### config.mk
export PLATFORM = ihp-sg13g2
export DESIGN_NAME = segment_readback
export DESIGN_NICKNAME = d
export VERILOG_FILES = /design/src/rtl/segment_readback.sv
export SDC_FILE = /design/constraint.sdc
export NUM_CORES = 1
export LEC_CHECK = 0
export ABC_AREA = 1
export ABC_CLOCK_PERIOD_IN_PS = 1800
export BUFFER_PORTS_ARGS = -buffer_cell sg13g2_buf_4
export CORE_ASPECT_RATIO = 1.75
export CORE_UTILIZATION = 35
export DETAILED_ROUTE_END_ITERATION = 16
export PLACE_DENSITY = 0.55
export SLEW_MARGIN = 20
export SYNTH_ARGS = -nofsm -noshare
export SYNTH_HDL_FRONTEND = slang
export SYNTH_SLANG_ARGS = --single-unit
### constraint.sdc
create_clock -name i_Clk -period 1.8 [get_ports i_Clk]
set_input_delay 0.27 -clock i_Clk [delete_from_list [all_inputs] [get_ports i_Clk]]
set_output_delay 0.27 -clock i_Clk [all_outputs]
set_load 0.02 [all_outputs]
### src/rtl/segment_readback.sv
`default_nettype none
// +----------------------------------------------------------------------------+
// | Module   : segment_readback                                                |
// | Purpose  : Debounced readback of a two-digit 7-segment panel to hex values |
// | Revision : 1.0 - initial release                                           |
// +----------------------------------------------------------------------------+
module segment_readback #(
  parameter int STABLE_CYCLES = 16
) (
  input  logic       i_Clk,
  input  logic       i_Rst_L,
  input  logic       i_Segment1_A,
  input  logic       i_Segment1_B,
  input  logic       i_Segment1_C,
  input  logic       i_Segment1_D,
  input  logic       i_Segment1_E,
  input  logic       i_Segment1_F,
  input  logic       i_Segment1_G,
  input  logic       i_Segment2_A,
  input  logic       i_Segment2_B,
  input  logic       i_Segment2_C,
  input  logic       i_Segment2_D,
  input  logic       i_Segment2_E,
  input  logic       i_Segment2_F,
  input  logic       i_Segment2_G,
  output logic [3:0] o_Hex_1,
  output logic [3:0] o_Hex_2,
  output logic       o_Valid_1,
  output logic       o_Valid_2,
  output logic       o_Update_1,
  output logic       o_Update_2,
  output logic       o_Err_1,
  output logic       o_Err_2,
  output logic [7:0] o_Err_Count
);

  // Accept on the edge where the counter has already seen STABLE_CYCLES-1 matches.
  localparam logic [15:0] C_LAST = 16'(STABLE_CYCLES - 1);

  typedef enum logic [0:0] {
    SETTLE = 1'b0,
    LOCKED = 1'b1
  } state_t;

  // Returns {legal, blank, value}; pattern bits are {A..G} with 1 = lit.
  function automatic logic [5:0] f_decode(input logic [6:0] pat);
    logic [5:0] v;
    v = 6'b00_0000;
    case (pat)
      7'h7E:   v = {2'b10, 4'h0};
      7'h30:   v = {2'b10, 4'h1};
      7'h6D:   v = {2'b10, 4'h2};
      7'h79:   v = {2'b10, 4'h3};
      7'h33:   v = {2'b10, 4'h4};
      7'h5B:   v = {2'b10, 4'h5};
      7'h5F:   v = {2'b10, 4'h6};
      7'h70:   v = {2'b10, 4'h7};
      7'h7F:   v = {2'b10, 4'h8};
      7'h7B:   v = {2'b10, 4'h9};
      7'h77:   v = {2'b10, 4'hA};
      7'h1F:   v = {2'b10, 4'hB};
      7'h4E:   v = {2'b10, 4'hC};
      7'h3D:   v = {2'b10, 4'hD};
      7'h4F:   v = {2'b10, 4'hE};
      7'h47:   v = {2'b10, 4'hF};
      7'h00:   v = {2'b01, 4'h0};
      default: v = 6'b00_0000;
    endcase
    return v;
  endfunction

  logic [13:0] w_pat_all;
  logic [7:0]  w_hex_all;
  logic [1:0]  w_valid_all;
  logic [1:0]  w_upd_all;
  logic [1:0]  w_err_all;
  logic [1:0]  w_err_evt;

  assign w_pat_all[6:0]  = ~{i_Segment1_A, i_Segment1_B, i_Segment1_C, i_Segment1_D,
                             i_Segment1_E, i_Segment1_F, i_Segment1_G};
  assign w_pat_all[13:7] = ~{i_Segment2_A, i_Segment2_B, i_Segment2_C, i_Segment2_D,
                             i_Segment2_E, i_Segment2_F, i_Segment2_G};

  for (genvar gi = 0; gi < 2; gi++) begin : g_ch
    logic [6:0]  w_pat;
    logic [6:0]  r_pat;
    logic [15:0] r_cnt;
    logic [15:0] w_cnt_nxt;
    state_t      r_state;
    state_t      w_state_nxt;
    logic        w_accept;
    logic        w_legal;
    logic        w_blank;
    logic [3:0]  w_dec;
    logic [3:0]  r_hex;
    logic        r_valid;
    logic        r_upd;
    logic        r_err;

    assign w_pat = w_pat_all[gi*7 +: 7];
    // On an accepting edge the live pattern equals r_pat, so decoding r_pat is exact.
    assign {w_legal, w_blank, w_dec} = f_decode(r_pat);

    always_comb begin
      w_state_nxt = r_state;
      w_cnt_nxt   = r_cnt;
      w_accept    = 1'b0;
      if (w_pat != r_pat) begin
        w_state_nxt = SETTLE;
        w_cnt_nxt   = '0;
      end else if (r_state == SETTLE) begin
        if (r_cnt == C_LAST) begin
          w_accept    = 1'b1;
          w_state_nxt = LOCKED;
        end else begin
          w_cnt_nxt = r_cnt + 16'd1;
        end
      end
    end

    always_ff @(posedge i_Clk) begin
      if (!i_Rst_L) begin
        r_pat   <= '0;
        r_cnt   <= '0;
        r_state <= SETTLE;
      end else begin
        r_pat   <= w_pat;
        r_cnt   <= w_cnt_nxt;
        r_state <= w_state_nxt;
      end
    end

    always_ff @(posedge i_Clk) begin
      if (!i_Rst_L) begin
        r_hex   <= '0;
        r_valid <= 1'b0;
        r_upd   <= 1'b0;
        r_err   <= 1'b0;
      end else begin
        r_upd <= w_accept & w_legal & (~r_valid | (w_dec != r_hex));
        r_err <= w_err_evt[gi];
        if (w_accept) begin
          r_valid <= w_legal;
          if (w_legal) begin
            r_hex <= w_dec;
          end
        end
      end
    end

    assign w_err_evt[gi]        = w_accept & ~w_legal & ~w_blank;
    assign w_hex_all[gi*4 +: 4] = r_hex;
    assign w_valid_all[gi]      = r_valid;
    assign w_upd_all[gi]        = r_upd;
    assign w_err_all[gi]        = r_err;
  end

  logic [7:0] r_err_count;
  logic [8:0] w_err_sum;

  assign w_err_sum = {1'b0, r_err_count} + {8'd0, w_err_evt[0]} + {8'd0, w_err_evt[1]};

  always_ff @(posedge i_Clk) begin
    if (!i_Rst_L) begin
      r_err_count <= '0;
    end else begin
      r_err_count <= w_err_sum[8] ? 8'hFF : w_err_sum[7:0];
    end
  end

  assign o_Hex_1     = w_hex_all[3:0];
  assign o_Hex_2     = w_hex_all[7:4];
  assign o_Valid_1   = w_valid_all[0];
  assign o_Valid_2   = w_valid_all[1];
  assign o_Update_1  = w_upd_all[0];
  assign o_Update_2  = w_upd_all[1];
  assign o_Err_1     = w_err_all[0];
  assign o_Err_2     = w_err_all[1];
  assign o_Err_Count = r_err_count;

endmodule
`default_nettype wire

==> metrics <==
Util after Layout 46.2%; final net count 688; status complete, but fails checks; IO Count 38; Die Span Y 226 um; RSZ-0062 raised after global routing yes; most used cell, CP buf_1; Vias 3441; Starting Density 35.5%; period utilization 97.1%; # rows 50; Die Width 144 um; PD cells 439 nW/um2; grt ovf 0; Post-Layout Cell Count 680; # Taps 0; largest net degree at the start of global routing 17; Max clock buf depth 2; Mapped Area 7270 um2; global-route wire length before repair 19100 um; FMAX 0.572 GHz; CTS tree built; Reg area 3460 um2; worst path required time 1970 ps; placed cells 601; Initial DRC Count 170; Synthesis Warnings 1; hold buffers post-CTS 0; Largest stage delay, worst path 190 ps; Slew HR 90.9%; max-fanout violation count 1; initial antenna violation count 0; Leak 731 nW; Post-DP HPWL 9330 um; multi-input combinational cell area 3250 um2; H-tree lvl count 4; Worst-Skew Late Latency 300 ps; post-route ant nets 0; crit-path max FO 3; Peak VDD IR 0.0121 V; vias in the first global route 3183; drt wl/cell 18.3 um; Hold Vio Cnt, Final 0; layout cell share with drive strength beyond 1 22.5%; slowest CP cell dfrbpq_2; flops & latches, synth 70; Setup violations, final 0; total power 0.00416 W; Slew Limit Fails 0; Final Wtd Congestion 0.454; Final Skew 9.38 ps; Distinct cells, synth 35; WL final 12400 um; total CTS buffers 17; CP bufs+invs 12; Seq/Total Area, Yosys 47.2%; # fillers 1297; # DRC 0; clk slew on worst S/H paths 30 ps; area grow syn2layout 30.3%; IO Port Bufs 37; die area 32500 um2; DR vias/cell 5.06; DRT Pass-1 Iters 4; failing checks max-fanout violations; Root Driver buf_8; Crit. End Element register; Avg Inst Size Synth 14.7 um2; Max-cap violations 0; crit path DAT 1920 ps; worst-margin pin slew 228 ps; core box area 20500 um2; Syn Inst Count 495; sinks on the clock net 70; critical-path cell list and3_2, nand4_1, nor2_2, inv_2, nor3_2, buf_1, buf_1, buf_1, buf_1, buf_1, buf_1, buf_1, buf_1, buf_1, buf_1, buf_1, nor3_1; family with the most delay on the worst path buffers and inverters; all-layer global routing usage 5.22%; post-route setup slack 52.6 ps; Tmin final 1750 ps; ANT cells 0; worst slack at placement -26.7 ps; Critical Path Start Type register; worst setup path category register to register; Hold Path Class input port to register
[power breakdown]
| group | switching, W | total, W | internal, W |
|---|---|---|---|
| combinational | 0.0000688 | 0.000117 | 0.0000481 |
| clock | 0.000556 | 0.00190 | 0.00134 |
| sequential | 0.0000174 | 0.00215 | 0.00213 |
[metrics by stage]
| stage | hold WS, ps | TNS (ps) | cell area, um2 |
|---|---|---|---|
| 2_1_floorplan | 264 | 0 | 7770 |
| 3_3_place_gp | 276 | 0 | 8160 |
| 3_5_place_dp | 286 | -117 | 8160 |
| 4_1_cts | 87.9 | 0 | 8970 |
| 5_1_grt | 68.2 | -476 | 9480 |
| 6_report | 103 | 0 | 9480 |
[area by class of cell]
class	instances	share of cell area [%]
Inverter	66	4.13
Timing Repair Buffer	108	11.2
Clock buffer	17	7.91
Clock inverter	10	0.574
Multi-Input combinational cell	339	34.3
Tie cell	70	5.36
Sequential cell	70	36.5
[worst paths after layout]
path / start / to / slack, ps / cells after the start
max: g_ch[1].r_cnt[1] / g_ch[1].r_cnt[7] / 50 / 17
min reg2reg: g_ch[0].r_cnt[2] / g_ch[0].r_cnt[2] / 290 / 2
max reg2reg: g_ch[1].r_cnt[1] / g_ch[1].r_cnt[7] / 50 / 17
min: i_Segment1_G / g_ch[0].r_pat[0] / 100 / 2
[cell usage in the layout, fill, tap and decap left out, drive strengths merged]
cell type and count:
inv 76, nand2b 7, dfrbpq 70, nor4 4, nand2 66, or4 1, a21oi 31, nor2b 13
nor3 44, and2 2, xnor2 10, o21ai 14, nand4 7, a21o 1, nand3b 1, xor2 15
a221oi 1, and3 2, buf 125, nor2 90, tiehi 70, a22oi 1, nand3 28, or2 1
[cells in the mapped netlist, drive strengths merged]
master / number / share of area, %
and2: 2 / 0.25
a21oi: 31 / 4.5
dfrbpq: 70 / 47
nand4: 7 / 1.0
nand3b: 1 / 0.17
or2: 1 / 0.12
tiehi: 1 / 0.10
nor2: 90 / 9.4
o21ai: 14 / 1.7
a22oi: 1 / 0.15
buf: 19 / 4.0
nor2b: 13 / 1.9
a21o: 1 / 0.17
nand2b: 7 / 0.87
nand2: 66 / 7.3
and3: 2 / 0.35
xnor2: 10 / 2.0
nand3: 28 / 3.5
or4: 1 / 0.20
inv: 66 / 5.3
nor3: 44 / 5.9
nor4: 4 / 0.60
a221oi: 1 / 0.20
xor2: 15 / 3.0
[sequential cells by signal (all words and copies together), names as in the netlist]
signal / cells
g_ch.r_cnt: 32
g_ch.r_pat: 14
o_Err_Count: 8
o_Hex_1: 4
o_Hex_2: 4
g_ch.r_state: 2
o_Err_1: 1
o_Err_2: 1
o_Update_1: 1
o_Update_2: 1
o_Valid_1: 1
o_Valid_2: 1
[what timing repair did]
item | 4_1_cts | 5_1_grt
setup buffers | 0 | 52
endpoints found under the hold margin | 0 | 0
resized for setup | 4 | 42
pin swaps | 0 | 25
setup endpoints to repair | 6 | 12
[cell families (layout without fill, tap and decap cells)]
group | count (synthesis) | after routing | synth area share (%)
XOR/XNOR | 25 | 25 | 4.99
AO/OA/AOI/OAI | 48 | 48 | 6.74
other | 1 | 70 | 0.0998
flip-flops | 70 | 70 | 47.2
AND/OR/NAND/NOR | 266 | 266 | 31.7
buffers and inverters | 85 | 201 | 9.33
[per-layer routing]
metal	routed length (um)	GRT usage [%]
Metal5	0	0
Metal4	318	0
Metal3	4410	6.98
Metal2	7710	14.6
(Power assumes the default switching activity.)
